[src/rtl/uart_frame_sequencer.sv]
// UART command frame sequencer: parses 7E/CMD/LEN/PAYLOAD/CHK frames
// and drives either the serial shift register or the LED register.
module uart_frame_sequencer #(
  parameter int SHIFT_DIV = 4,
  parameter int MAX_LEN   = 8,
  parameter int TIMEOUT   = 34720
) (
  input  logic       CLK,
  input  logic       reset,
  input  logic [7:0] rx_data,
  input  logic       rx_valid,
  output logic       sr_data,
  output logic       sr_shift,
  output logic       sr_latch,
  output logic [7:0] led,
  output logic       busy,
  output logic       frame_ok,
  output logic       err_pulse,
  output logic [2:0] err_code
);

  localparam int DW = $clog2(SHIFT_DIV);
  localparam int TW = $clog2(TIMEOUT + 1);
  localparam logic [7:0] MAXL = 8'(MAX_LEN);
  localparam logic [DW-1:0] DIV_LAST = DW'(SHIFT_DIV - 1);
  localparam logic [TW-1:0] T_LAST = TW'(TIMEOUT - 1);

  localparam logic [2:0] E_TIMEOUT = 3'd1;
  localparam logic [2:0] E_CHKSUM  = 3'd2;
  localparam logic [2:0] E_BADCMD  = 3'd3;
  localparam logic [2:0] E_BADLEN  = 3'd4;
  localparam logic [2:0] E_OVERRUN = 3'd5;

  typedef enum logic [2:0] {
    HUNT,
    CMD,
    LEN,
    PAYLOAD,
    CHK,
    EXEC_SHIFT,
    EXEC_LATCH
  } state_t;

  state_t state_q, state_d;

  logic [7:0]    cmd_q;
  logic [3:0]    len_q;
  logic [3:0]    cnt_q;
  logic [7:0]    sum_q;
  logic [7:0]    buf_q [8];
  logic [TW-1:0] tcnt_q;
  logic [DW-1:0] div_q;
  logic [2:0]    bit_q;
  logic [3:0]    byte_q;
  logic [7:0]    led_q;
  logic          frame_q;
  logic          err_q;
  logic [2:0]    code_q;

  logic       in_frame;
  logic       tout;
  logic       bit_end;
  logic       last_bit;
  logic [7:0] sum_next;
  logic       err_set;
  logic [2:0] err_val;
  logic       led_load;
  logic       shift_start;

  assign in_frame = (state_q == CMD) || (state_q == LEN) ||
                    (state_q == PAYLOAD) || (state_q == CHK);
  assign tout     = in_frame && !rx_valid && (tcnt_q == T_LAST);
  assign bit_end  = (div_q == DIV_LAST);
  assign last_bit = bit_end && (bit_q == 3'd0) &&
                    (byte_q == len_q - 4'd1);
  assign sum_next = sum_q + rx_data;

  // State register
  always_ff @(posedge CLK or negedge reset) begin
    if (!reset) state_q <= HUNT;
    else        state_q <= state_d;
  end

  // Next-state decode and error classification
  always_comb begin
    state_d     = state_q;
    err_set     = 1'b0;
    err_val     = 3'd0;
    led_load    = 1'b0;
    shift_start = 1'b0;
    case (state_q)
      HUNT: begin
        if (rx_valid && rx_data == 8'h7E) state_d = CMD;
      end
      CMD: begin
        if (rx_valid) begin
          if (rx_data == 8'h01 || rx_data == 8'h02) begin
            state_d = LEN;
          end else begin
            err_set = 1'b1;
            err_val = E_BADCMD;
            state_d = HUNT;
          end
        end
      end
      LEN: begin
        if (rx_valid) begin
          if (rx_data != 8'h00 && rx_data <= MAXL) begin
            state_d = PAYLOAD;
          end else begin
            err_set = 1'b1;
            err_val = E_BADLEN;
            state_d = HUNT;
          end
        end
      end
      PAYLOAD: begin
        if (rx_valid && cnt_q == len_q - 4'd1) state_d = CHK;
      end
      CHK: begin
        if (rx_valid) begin
          if (sum_next != 8'h00) begin
            err_set = 1'b1;
            err_val = E_CHKSUM;
            state_d = HUNT;
          end else if (cmd_q == 8'h02) begin
            led_load = 1'b1;
            state_d  = HUNT;
          end else begin
            shift_start = 1'b1;
            state_d     = EXEC_SHIFT;
          end
        end
      end
      EXEC_SHIFT: begin
        if (last_bit) state_d = EXEC_LATCH;
        if (rx_valid) begin
          err_set = 1'b1;
          err_val = E_OVERRUN;
        end
      end
      EXEC_LATCH: begin
        state_d = HUNT;
        if (rx_valid) begin
          err_set = 1'b1;
          err_val = E_OVERRUN;
        end
      end
      default: state_d = HUNT;
    endcase
    if (tout) begin
      err_set = 1'b1;
      err_val = E_TIMEOUT;
      state_d = HUNT;
    end
  end

  // Frame capture: command, length, payload buffer and running sum
  always_ff @(posedge CLK or negedge reset) begin
    if (!reset) begin
      cmd_q <= 8'h00;
      len_q <= 4'd0;
      cnt_q <= 4'd0;
      sum_q <= 8'h00;
      for (int i = 0; i < 8; i++) buf_q[i] <= 8'h00;
    end else if (rx_valid) begin
      case (state_q)
        CMD: begin
          cmd_q <= rx_data;
          sum_q <= rx_data;
        end
        LEN: begin
          len_q <= rx_data[3:0];
          sum_q <= sum_next;
          cnt_q <= 4'd0;
        end
        PAYLOAD: begin
          buf_q[cnt_q[2:0]] <= rx_data;
          sum_q <= sum_next;
          cnt_q <= cnt_q + 4'd1;
        end
        default: ;
      endcase
    end
  end

  // Inter-byte idle counter, restarted by every received byte
  always_ff @(posedge CLK or negedge reset) begin
    if (!reset) tcnt_q <= '0;
    else if (in_frame && !rx_valid && !tout) tcnt_q <= tcnt_q + 1'b1;
    else tcnt_q <= '0;
  end

  // Serialiser position: bit divider, bit index, byte index
  always_ff @(posedge CLK or negedge reset) begin
    if (!reset) begin
      div_q  <= '0;
      bit_q  <= 3'd7;
      byte_q <= 4'd0;
    end else if (shift_start) begin
      div_q  <= '0;
      bit_q  <= 3'd7;
      byte_q <= 4'd0;
    end else if (state_q == EXEC_SHIFT) begin
      if (bit_end) begin
        div_q <= '0;
        bit_q <= bit_q - 3'd1;
        if (bit_q == 3'd0) byte_q <= byte_q + 4'd1;
      end else begin
        div_q <= div_q + 1'b1;
      end
    end
  end

  // LED register, accept pulse and error reporting
  always_ff @(posedge CLK or negedge reset) begin
    if (!reset) begin
      led_q   <= 8'h00;
      frame_q <= 1'b0;
      err_q   <= 1'b0;
      code_q  <= 3'd0;
    end else begin
      if (led_load) led_q <= buf_q[0];
      frame_q <= led_load;
      err_q   <= err_set;
      if (err_set) code_q <= err_val;
    end
  end

  assign sr_data   = (state_q == EXEC_SHIFT) ?
                     buf_q[byte_q[2:0]][bit_q] : 1'b0;
  assign sr_shift  = (state_q == EXEC_SHIFT) && bit_end;
  assign sr_latch  = (state_q == EXEC_LATCH);
  assign busy      = (state_q == EXEC_SHIFT) ||
                     (state_q == EXEC_LATCH);
  assign frame_ok  = frame_q || (state_q == EXEC_LATCH);
  assign led       = led_q;
  assign err_pulse = err_q;
  assign err_code  = code_q;

endmodule

[config.mk]
export PLATFORM = asap7
export DESIGN_NAME = uart_frame_sequencer
export DESIGN_NICKNAME = d
export VERILOG_FILES = /design/src/rtl/uart_frame_sequencer.sv
export SDC_FILE = /design/constraint.sdc
export NUM_CORES = 1
export LEC_CHECK = 0
export BUFFER_PORTS_ARGS = -buffer_cell BUFx2_ASAP7_75t_R
export CAP_MARGIN = 20
export CORE_ASPECT_RATIO = 0.75
export CORE_MARGIN = 0.75
export CORE_UTILIZATION = 30
export CORNER = WC
export CTS_CLUSTER_DIAMETER = 15
export DETAILED_ROUTE_END_ITERATION = 10
export SLEW_MARGIN = 0
export SYNTH_ARGS = -nofsm -noshare
export SYNTH_HDL_FRONTEND = slang
export SYNTH_SLANG_ARGS = --single-unit
[constraint.sdc]
# times in ps, capacitances in fF
create_clock -name CLK -period 785 [get_ports CLK]
set_input_delay 39.25 -clock CLK [delete_from_list [all_inputs] [get_ports CLK]]
set_output_delay 39.25 -clock CLK [all_outputs]
set_load 0.5 [all_outputs]
# ---- After elaboration in Yosys (flattened, before gate mapping)
# Cells that the tools add are included.
dict set report word_totals {
  ff_bits 129
}
dict set report op_classes {
  addsub 7
  magnitude_cmp 5
  eq_ne 20
  mux 60
  n_bitwise 2
  n_reduce_logical 37
}
# cell count
set op_table {}
lappend op_table {{$bwmux W64} 1}
lappend op_table {{$mux W3} 16}
lappend op_table {{$bmux W8 S3} 1}
lappend op_table {{$demux W8 S3} 1}
lappend op_table {{$mux W8} 3}
lappend op_table {{$mux W1} 18}
lappend op_table {{$mux W2} 9}
lappend op_table {{$pmux W3 S6} 1}
lappend op_table {{$add A16 B1 Y16 const B} 1}
lappend op_table {{$eq A16 B16 Y1 const B} 1}
lappend op_table {{$eq A8 B2 Y1 const B} 2}
lappend op_table {{$mux W16} 1}
lappend op_table {{$mux W4} 4}
lappend op_table {{$pmux W8 S2} 1}
lappend op_table {{$reduce_bool A8 Y1} 2}
lappend op_table {{$ne A3 B3 Y1 const B} 5}
lappend op_table {{$pmux W3 S4} 1}
lappend op_table {{$reduce_and A2 Y1} 6}
lappend op_table {{$logic_and A1 B1 Y1} 10}
lappend op_table {{$reduce_bool A2 Y1} 5}
lappend op_table {{$eq A3 B3 Y1 const B} 3}
lappend op_table {{$add A4 B1 Y4 const B} 2}
lappend op_table {{$add A8 B8 Y8} 1}
lappend op_table {{$eq A4 B4 Y1} 2}
lappend op_table {{other kinds (23)} 34}

# ---- Longest topological paths before layout
# Gate-level depths: netlist of run 1.
dict set report depth {
  ltp_word 9
  mapped_depth 11
  ltp_nobuf 10
}

# ---- Least setup slack after synthesis of run 1
# OpenSTA, ideal clock, no wires.
dict set report synth_timing {
  kind {reg2reg}
  from {register sum_q[0]}
  to {register state_q[0]}
  setup_time_ps 38.3
  arrival_time_ps 645.0
  required_time_ps 746.7
  slack_ps 101.7
  stages_incl_launch_ff 12
  path_buffers 1
  period_less_slack_ps 683.3
  cell_sequence {DFFASRHQNx1 -> INVx1 -> AND2x2 -> FAx1 -> XNOR2x2 -> XNOR2x2 -> OR5x1 -> AO211x2 -> OR3x1 -> OR5x1 -> BUFx6f -> NAND3x2}
}
dict set report synth_between {
  elab_chain_cells 6
}
# item line_no
set synth_lines {}
lappend synth_lines {{from (decl)} 49} ;# logic [7:0] sum_q;
lappend synth_lines {{from (signal assigned)} 170} ;# sum_q <= rx_data;
lappend synth_lines {{from (signal assigned)} 174} ;# sum_q <= sum_next;
lappend synth_lines {{from (signal assigned)} 179} ;# sum_q <= sum_next;
lappend synth_lines {{$add A8 B8 Y8} 76} ;# assign sum_next = sum_q + rx_data;
lappend synth_lines {{$reduce_bool A8 Y1} 122} ;# if (sum_next != 8'h00) begin
lappend synth_lines {{$mux W3} 122}
lappend synth_lines {{$mux W3} 121} ;# if (rx_valid) begin
lappend synth_lines {{$pmux W3 S6} 91} ;# case (state_q)
lappend synth_lines {{$mux W3} 151} ;# if (tout) begin
lappend synth_lines {{to (signal assigned)} 81} ;# else state_q <= state_d;
lappend synth_lines {{to (decl)} 44} ;# state_t state_q, state_d;
# Every way passes these cells. The select of a mux whose other input is x is not followed.
# A chain may end at the register's enable or synchronous reset.

# ---- Worst setup path in the final report of run 1
dict set report layout_timing {
  from {register byte_q[0]}
  to {output port sr_data}
}
dict set report layout_between {
  elab_chain_cells 7
}
# item line_no
set layout_lines {}
lappend layout_lines {{from (decl)} 54} ;# logic [3:0] byte_q;
lappend layout_lines {{from (signal assigned)} 208} ;# if (bit_q == 3'd0) byte_q <= byte_q + 4'd1;
lappend layout_lines {{$not A3 Y4 (implied by the code)} 231} ;# buf_q[byte_q[2:0]][bit_q] : 1'b0;
lappend layout_lines {{$bmux W8 S3} 231}
lappend layout_lines {{$mux W8 (implied by the code) (2 in a row)} 231}
lappend layout_lines {{$bmux W1 S3} 231}
lappend layout_lines {{$mux W1 (implied by the code)} 231}
lappend layout_lines {{$mux W1} 230} ;# assign sr_data = (state_q == EXEC_SHIFT) ?
lappend layout_lines {{to (decl)} 12} ;# output logic sr_data,
# Every way passes these cells. The select of a mux whose other input is x is not followed.

==> results of run 1 <==
[final cells by class]
cell class / instances / area [um^2] / area share, %
clock inverter: 3 / 0.233 / 0.185
tap: 122 / 3.56 / 2.81
multi-input combinational: 523 / 53.9 / 42.7
clock buffer: 27 / 6.71 / 5.30
inverter: 86 / 3.81 / 3.01
sequential: 129 / 48.9 / 38.7
tie: 129 / 5.64 / 4.46
timing repair buffer: 49 / 3.66 / 2.89
[placed cells by master (no fill, tap or decap), types with 24 or more instances in the layout]
cell | Yosys | final
DFFASRHQNx1 | 129 | 129
TIEHIx1 | 1 | 129
NAND2x1 | 102 | 102
INVx1 | 84 | 84
AO21x1 | 64 | 64
BUFx2 | 57 | 51
NOR2x1 | 46 | 46
OA21x2 | 45 | 45
OR3x1 | 42 | 42
OA211x2 | 39 | 39
AND3x1 | 28 | 28
XNOR2x2 | 26 | 26
AND2x2 | 24 | 24
[through the flow]
| stage | power [mW] | instance area [um^2] | std cells | hold WS, ps |
|---|---|---|---|---|
| after floorplan | 0.433 | 117 | 928 | -3.59 |
| after global placement | 0.454 | 119 | 1029 | 82.6 |
| after detailed placement | 0.456 | 119 | 1029 | 83.7 |
| after CTS | 0.666 | 126 | 1068 | 5.08 |
| after global routing | 0.688 | 126 | 1068 | 7.11 |
| final | 0.664 | 126 | 1068 | 7.87 |
[cells by family after synthesis]
kind of cell | count (synthesis)
simple gates | 297
compound gates | 186
buf+inv | 147
flops | 129
xor+xnor | 35
fa+ha+maj | 5
other cells | 1
[worst max-delay path, stage by stage, from the launching register on]
cell and delay (ps):
DFFASRHQNx1 93, BUFx5 91, INVx1 70, AO21x1 46
OR2x2 34, OA211x2 53, OR4x1 59, INVx1 16
OR4x1 25, AND3x1 41, BUFx2 30
[timing repair]
item | in CTS | in global routing
hold endpoints to repair | 85 | 0
hold buffers | 9 | 0
setup buffers | 0 | 0
setup endpoints to repair | 0 | 0
[state kept, by name (all words and copies together) (netlist names)]
name       cells
tcnt_q        16
err_code       3
err_pulse      1
byte_q         4
state_q        3
buf_q         64
cmd_q          8
frame_q        1
sum_q          8
led            8
div_q          2
bit_q          3
cnt_q          4
len_q          4
[routing by layer]
metal / part of all wire, % / global-route usage, % / vias up
M1: - / - / 2802
M2: 45 / 18.2 / 4390
M3: 44 / 12.0 / 393
M4: 8.8 / 1.77 / 41
M5: 1.4 / 1.39 / 0
M6: 0 / 0 / 0
M7: 0 / 0 / -
[worst paths after layout]
check | slack (ps) | startpoint | cells after the start | end
max | 44 | byte_q[0] | 10 | sr_data
min | 8 | rx_data[5] | 3 | sum_q[5]
max reg2reg | 52 | sum_q[1] | 10 | bit_q[2]
min reg2reg | 82 | err_code[2] | 1 | err_code[2]
max in group asynchronous | 581 | reset | 5 | err_code[1]
min in group asynchronous | 14 | reset | 4 | buf_q[51]
[power groups by stage]
stage	clock network, mW	logic [mW]	registers [mW]
after floorplan	0	0.220	0.213
after global placement	0	0.230	0.224
after detailed placement	0	0.231	0.224
after CTS	0.211	0.233	0.222
after global routing	0.217	0.246	0.225
final	0.209	0.233	0.222
==> impl_results.md, run 1 <==
- Status: completed
- RSZ-0062 raised after global routing: no
- Setup crit start kind: flip-flop
- Seq/Total Area, Yosys: between 40% and 50%
- TritonCTS buffer count: 17
- Fin. max-slew vios: 0
- Worst rel slew slack: between 10% and 20%
- Logic pwr share: between 30% and 40%
- Count leader, synth: DFFASRHQNx1
- Iteration-0 DRC Markers: ~230
- Tmin final: between 700 and 800 ps
- Share of layout cells above drive strength 1: about 27%
- Worst Hold Class: in2reg
- Total Routing Usage GR: roughly 6.8%
- Pleak: 1300 nW
- P_sw: ~0.21 mW
- Post-Synthesis Cell Area: roughly 110 um^2
- Final #Nets: roughly 950
- Commonest register cell after synthesis: DFFASRHQNx1
- Vias in the first global route: between 6000 and 7000
- Mean Syn Cell Area: 0.139 um^2
- VDD IR-drop max: around 1.7 mV
- Yosys top cell area share: around 44%
- M4 WL: between 200 and 250 um
- Final period util: a little over nine tenths
- Die width: about 24 um
- Post-cts sizing count: 0
- Hold Fails Final Rpt: 0
- Top post-synthesis cells by area: DFFASRHQNx1 44%, NAND2x1 8.0%, AO21x1 5.0%
- M3 WL: just over 1000 um
- #FFs+latches synth: 129
- CP max FO: 63
- Antenna diodes: 0
- DRT Pass-1 Iters: 3
- Fill cell total of the finished layout: around 1700
- Worst skew pair latency: 113 ps
- H-tree lvl count: 4
- Initial Util: 30.4%
- Most instantiated cells after synthesis: 129 x DFFASRHQNx1, 102 x NAND2x1, 84 x INVx1, 64 x AO21x1, 57 x BUFx2
- Final GP Congestion: about 0.54
- Min setup slack post-route: 44.1 ps
- Die ar.: around 430 um^2
- Pin count of the biggest net entering global routing: 64
- CTS sink cnt: 129
- Post-synthesis compound-gate area fraction: between 15 and 20%
- Number of max-cap violations: 0
- Routed Antenna Nets: 0
- Crit path arrival time: between 700 and 800 ps
- Power per cell area: between 5000 and 6000 nW/um^2
- Crit path required time: about 750 ps
- Clk_skew: between 8 and 9 ps
- Setup Crit Path Kind: reg2out
- Pint: between 0.4 and 0.5 mW
- Post-synth cell types: 46
- Main combinational cell family by area after synthesis: simple AND/OR/NAND/NOR gates
- Synth warn: 1
- # setup viols final: 0
- M2 Routed Length: 1050 um
- Ys async rst share: 100%
- Gr ovfl total: 0
- Switching share of power: a little under a third
- Via count of the routed design: approximately 7600
- WL final: approximately 2300 um
- # DRC: 0
- Worst setup EP type: output pin
- First-pass GRT wire length: between 3000 and 4000 um
- Die Y: between 15 and 20 um
- Syn Inst Count: 800
- Fmax achieved: between 1000 and 1500 MHz
- Post-place setup slack: ~66 ps
- # IOs: 28
- Post-synthesis xor/xnor area fraction: under 10%
- Area of the core: ~370 um^2
- Row Count: 61
- Post-synthesis adder-cell area fraction: less than 1%
- Setup TNS: 0 ps
- Clock power frac: 31.4%
- Flop pwr share: approximately a third
- Clock root cell: BUFx8
- Clock Pin Slew Worst Setup and Hold Paths: ~17 ps
- Post-DP HPWL: around 1600 um
- WL/cell: ~2.2 um
- Post-synthesis simple-gate area fraction: roughly 25%
- Area grow syn2layout: 13.6%
- Core Util, Final: between 30% and 40%
- Worst-Margin Slew: around 280 ps
- TritonCTS clock tree: built
- Area leader, netlist: DFFASRHQNx1
- Via density: about 7.1
- PortBufs: 27
- Clk buf depth: 2
Power figures use the tool's default switching activity.
==> run 2, diff against run 1 <==
--- a/config.mk
+++ b/config.mk
@@ -11,6 +11,7 @@
 export CORE_MARGIN = 0.75
 export CORE_UTILIZATION = 30
 export CORNER = WC
+export CTS_BUF_LIST = BUFx8_ASAP7_75t_R
 export CTS_CLUSTER_DIAMETER = 15
 export DETAILED_ROUTE_END_ITERATION = 10
 export SLEW_MARGIN = 0
==> run 2 against run 1 <==
  * Setup slack improved by 12 ps
  * Critical path depth unchanged
  * Final cell count is 0.66% lower
  * Sequential power is essentially flat
  * Sequential share of layout area up 1.0 points
  * Critical endpoint is now bit_q[2]
  * Design area shrank 2.6%
  * First-iteration DRC count is 2.6% lower
  * Clock power shrank 38%
  * Non-clock buffer count shrank 7
  * Total power down 12%
  * Clock skew is 3.3 ps lower
  * Register-to-register slack better by 4 ps
==> impl_results.md, run 2 (synthesis gave the netlist of run 1 again) <==
- Status: completed (unchanged)
- Via density: 7.22 (was 7.14)
- Fin area: 123 um^2 (was 126 um^2)
- RR Startpoint: sum_q[1] (unchanged)
- Pin count of the biggest net entering global routing: 69 (was 64)
- TritonCTS buffer count: 17 (unchanged)
- WL/cell: 2.18 um (about the same)
- Worst Reg2Reg Path Length in Cells: 10 (unchanged)
- Row Count: 61 (unchanged)
- Initial Util: 30.4% (unchanged)
- Clk buf depth: 2 (unchanged)
- Die width: 23.7 um (unchanged)
- Top reg by flops: buf_q (unchanged)
- CTS sink cnt: 129 (unchanged)
- Largest registers: buf_q x64, tcnt_q x16 (unchanged)
- Hold Fails Final Rpt: 0 (unchanged)
- Fin. max-slew vios: 0 (unchanged)
- Final period util: 92.8% (was 94.4%)
- Max FFs per register: 64 (unchanged)
- # setup viols final: 0 (unchanged)
- CP max FO: 11 (was 63)
- Pwr Total: 0.584 mW (was 0.664 mW)
- Clock root cell: BUFx8 (unchanged)
- RSZ-0062 raised after global routing: no (unchanged)
- Worst rel slew slack: 12.8% (was 13.2%)
- Number of max-cap violations: 0 (unchanged)
- Share of layout cells above drive strength 1: 26.5% (was 27.5%)
- Gr ovfl total: 0 (unchanged)
- M4 WL: 209 um (was 205 um)
- Crit path arrival time: 784 ps (was 702 ps)
- # IOs: 28 (unchanged)
- Setup TNS: 0 ps (unchanged)
- Total Routing Usage GR: 6.75% (was 6.78%)
- Post-CTS Setup Bufs: 0 (unchanged)
- Most frequent cells in the layout: 129 x DFFASRHQNx1, 129 x TIEHIx1, 102 x NAND2x1 (unchanged)
- WL final: 2320 um (was 2330 um)
- Clock Pin Slew Worst Setup and Hold Paths: 22 ps (was 17 ps)
- Fmax achieved: 1370 MHz (was 1350 MHz)
- TritonCTS clock tree: built (unchanged)
- First-pass GRT wire length: 3600 um (was 3620 um)
- Clk_skew: 5.34 ps (was 8.59 ps)
- # DRC: 0 (unchanged)
- Vias in the first global route: 6614 (was 6652)
- Critical-path top delay cell: DFFASRHQNx1 (unchanged)
- DRT Pass-1 Iters: 3 (unchanged)
- Crit path launch: sum_q[1] (was byte_q[0])
- Routed Antenna Nets: 0 (unchanged)
- Crit-path cells: INVx1, FAx1, XNOR2x2, XNOR2x2, OR5x1, AO211x2, OR3x1, OR5x1, BUFx2, NAND2x2 (was BUFx5, INVx1, AO21x1, OR2x2, OA211x2, OR4x1, INVx1, OR4x1, AND3x1, BUFx2)
- Crit path required time: 840 ps (was 746 ps)
- Top delay family on crit path: simple AND/OR/NAND/NOR gates (was buffers and inverters)
- Die ar.: 432 um^2 (unchanged)
- Final GP Congestion: 0.541 (unchanged)
- Iteration-0 DRC Markers: 228 (was 234)
- R2R Setup Slk: 56 ps (was 52 ps)
- Buffer and inverter count on the worst path: 2 (was 4)
- Max Used Layer: M5 (unchanged)
- Setup crit start kind: flip-flop (unchanged)
- M3 WL: 1020 um (was 1040 um)
- H-tree lvl count: 4 (unchanged)
- Die Y: 18.2 um (unchanged)
- Final #Nets: 940 (was 947)
- Levels on crit path: 10 (unchanged)
- Power per cell area: 4740 nW/um^2 (was 5250 nW/um^2)
- Worst setup path endpoint: bit_q[2] (was sr_data)
- Setup Crit Path Kind: reg2reg (was reg2out)
- PortBufs: 27 (unchanged)
- Antenna diodes: 0 (unchanged)
- Area grow syn2layout: 10.7% (was 13.6%)
- Worst-Margin Slew: 279 ps (was 278 ps)
- Worst Hold Class: in2async (was in2reg)
- Hold slack: 4.24 ps (was 7.87 ps)
- Post-DP HPWL: 1600 um (unchanged)
- Worst setup EP type: flip-flop (was output pin)
- Pleak: 1220 nW (was 1300 nW)
- CP max stage delay: 92 ps (was 93 ps)
- Via count of the routed design: 7663 (was 7626)
- Tmin final: 729 ps (was 741 ps)
- M2 Routed Length: 1050 um (about the same)
- Placed cell areas: 119 um^2 (unchanged)
- RR Endpoint: bit_q[2] (unchanged)
- VDD IR-drop max: 1.59 mV (was 1.72 mV)
- Core Util, Final: 33.7% (was 34.6%)
- Area of the core: 366 um^2 (unchanged)
- Worst skew pair latency: 91 ps (was 113 ps)
[run 2: cell type report]
| cell class | count | area [um^2] |
|---|---|---|
| tie | 129 | 5.64 |
| clock inverter | 9 | 0.525 |
| fill | 1767 | 242 |
| inverter | 86 | 3.81 |
| clock buffer | 21 | 3.67 |
| multi-input combinational | 523 | 53.9 |
| timing repair buffer | 42 | 3.15 |
| sequential | 129 | 48.9 |
| tap | 122 | 3.56 |
[run 2: report_power, final]
part	switching (mW)	internal, mW
Sequential	0.0371	0.184
Clock	0.0566	0.0728
Combinational	0.105	0.127
[run 2: worst min-delay path by stage]
stage	from	to
after floorplan	reset	bit_q[0]
final	reset	cmd_q[4]
after CTS	reset	cmd_q[4]
after global routing	reset	cmd_q[4]
after global placement	err_code[2]	err_code[2]
after detailed placement	err_code[2]	err_code[2]
[run 2: layer usage]
layer | track usage, % | up-vias
M7 | 0 | -
M3 | 11.8 | 432
M2 | 18.1 | 4405
M5 | 1.59 | 0
M1 | - | 2789
M6 | 0 | 0
M4 | 1.78 | 37
[run 2: what timing repair did]
action / CTS / global route
hold endpoints to repair: 56 / 0
hold buffers: 2 / 0
gates resized for setup: 0 / 0
[run 2: stage by stage]
step | setup slack (ps) | instances
6_report | 56.3 | 1061
5_1_grt | 31.9 | 1061
4_1_cts | 62.6 | 1061
3_5_place_dp | 65.9 | 1029
3_3_place_gp | 68.6 | 1029
2_1_floorplan | 102 | 928
==> run 3, diff against run 2 <==
--- a/config.mk
+++ b/config.mk
@@ -14,6 +14,7 @@
 export CTS_BUF_LIST = BUFx8_ASAP7_75t_R
 export CTS_CLUSTER_DIAMETER = 15
 export DETAILED_ROUTE_END_ITERATION = 10
+export HOLD_SLACK_MARGIN = 10.0
 export SLEW_MARGIN = 0
 export SYNTH_ARGS = -nofsm -noshare
 export SYNTH_HDL_FRONTEND = slang
==> run 3 against run 2 <==
  * Final cell count increased by 0.19%
  * Wire length unchanged
  * Via count decreased by 0.17%
  * Flip-flop and latch count unchanged
  * Sequential power about the same
  * Largest cell class unchanged
  * Highest routed layer unchanged
==> impl_results.md, run 3 (synthesis gave the netlist of run 1 again) <==
- Hold slack: 17.0 ps (was 4.24 ps)
- Crit path required time: 840 ps (about the same)
- Crit path arrival time: 783 ps (was 784 ps)
- DRT Pass-1 Iters: 4 (was 3)
- Iteration-0 DRC Markers: 250 (was 228)
- Status: completed (unchanged)
- Fill cell total of the finished layout: 1768 (was 1767)
- Pleak: 1220 nW (about the same)
- # IOs: 28 (unchanged)
- Placed cell areas: 119 um^2 (unchanged)
- Setup TNS: 0 ps (unchanged)
- Worst setup EP type: flip-flop (unchanged)
- Final GP Congestion: 0.541 (unchanged)
- Setup Crit Path Kind: reg2reg (unchanged)
- RSZ-0062 raised after global routing: no (unchanged)
- Final #Nets: 942 (was 940)
- Worst-Margin Slew: 279 ps (about the same)
- Die width: 23.7 um (unchanged)
- # setup viols final: 0 (unchanged)
- # DRC: 0 (unchanged)
- H-tree lvl count: 4 (unchanged)
- Gr ovfl total: 0 (unchanged)
- Final period util: 92.7% (was 92.8%)
- First-pass GRT wire length: 3610 um (was 3600 um)
- Setup crit start kind: flip-flop (unchanged)
- Vias in the first global route: 6622 (was 6614)
- Initial Util: 30.4% (unchanged)
- Tmin final: 728 ps (was 729 ps)
- Min setup slack post-route: 57.5 ps (was 56.3 ps)
- Area grow syn2layout: 10.8% (was 10.7%)
- Die ar.: 432 um^2 (unchanged)
- Most frequent cells in the layout: 129 x DFFASRHQNx1, 129 x TIEHIx1, 102 x NAND2x1 (unchanged)
- Worst Hold Class: in2reg (was in2async)
- Clk_skew: 5.61 ps (was 5.34 ps)
- Share of layout cells above drive strength 1: 26.7% (was 26.5%)
- CP max FO: 11 (unchanged)
- Worst skew pair latency: 91 ps (about the same)
- Die Y: 18.2 um (unchanged)
- TritonCTS clock tree: built (unchanged)
- Routed Antenna Nets: 0 (unchanged)
- Top reg by flops: buf_q (unchanged)
- VDD IR-drop max: 1.59 mV (about the same)
- Pin count of the biggest net entering global routing: 65 (was 69)
- Number of max-cap violations: 0 (unchanged)
- Post-DP HPWL: 1600 um (unchanged)
- Pwr Total: 0.584 mW (about the same)
- Power per cell area: 4730 nW/um^2 (was 4740 nW/um^2)
- WL/cell: 2.18 um (about the same)
- Largest registers: buf_q x64, tcnt_q x16 (unchanged)
- Clock root cell: BUFx8 (unchanged)
- Post-cts sizing count: 0 (unchanged)
- Post-place setup slack: 65.9 ps (unchanged)
- Fin. max-slew vios: 0 (unchanged)
- PortBufs: 27 (unchanged)
- WL final: 2320 um (unchanged)
- Via count of the routed design: 7650 (was 7663)
- Via density: 7.20 (was 7.22)
- Area of the core: 366 um^2 (unchanged)
- Total Routing Usage GR: 6.77% (was 6.75%)
- Clock Pin Slew Worst Setup and Hold Paths: 22 ps (about the same)
- Fin area: 123 um^2 (about the same)
- Antenna diodes: 0 (unchanged)
- TritonCTS buffer count: 17 (unchanged)
- CTS sink cnt: 129 (unchanged)
- Hold Fails Final Rpt: 0 (unchanged)
- Max FFs per register: 64 (unchanged)
- Row Count: 61 (unchanged)
- Fmax achieved: 1370 MHz (about the same)
- Clk buf depth: 2 (unchanged)
- Worst rel slew slack: 12.9% (was 12.8%)
-- run 3: final cells by class --
cell class                 instances  area (um^2)  share of cell area, %
multi-input combinational        523         53.9                   43.7
timing repair buffer              44         3.30                   2.67
tap                              122         3.56                   2.88
sequential                       129         48.9                   39.7
tie                              129         5.64                   4.58
clock inverter                     9        0.525                  0.426
clock buffer                      21         3.67                   2.98
inverter                          86         3.81                   3.09
-- run 3: per-layer routing --
| metal | up-vias | global-route usage (%) | wire (um) |
|---|---|---|---|
| M2 | 4408 | 18.1 | 1060 |
| M7 | - | 0 | 0 |
| M5 | 0 | 1.59 | 35 |
| M4 | 40 | 1.78 | 199 |
| M1 | 2793 | - | - |
| M6 | 0 | 0 | 0 |
| M3 | 409 | 11.9 | 1020 |
-- run 3: worst paths after layout --
path,start,to,cells after the start,slack (ps)
worst max register to register,sum_q[1],bit_q[2],10,57
min in group asynchronous,reset,buf_q[28],3,28
worst min-delay path,rx_data[6],buf_q[22],2,17
worst min register to register,err_code[2],err_code[2],1,82
max in group asynchronous,reset,tcnt_q[6],4,540
worst max-delay path,sum_q[1],bit_q[2],10,57
-- run 3: power by group --
part	total, mW	internal (mW)	switching [mW]
Sequential	0.222	0.184	0.0371
Combinational	0.233	0.127	0.104
Clock	0.130	0.0728	0.0567
-- run 3: worst max-delay path, cell delays in order (launching register included) --
cell and delay (ps):
DFFASRHQNx1 92, INVx1 39, FAx1 86, XNOR2x2 79
XNOR2x2 40, OR5x1 78, AO211x2 43, OR3x1 52
OR5x1 70, BUFx2 71, NAND2x2 35
-- run 3: timing repair --
item,in CTS,in global routing
setup buffers,0,0
hold buffers,4,0
hold endpoints to repair,64,0
-- run 3: through the flow --
stage / std cells / utilization [%]
finish: 1063 / 33.7
global route: 1063 / 33.7
CTS: 1063 / 33.7
detailed placement: 1029 / 32.5
global placement: 1029 / 32.5
floorplan: 928 / -
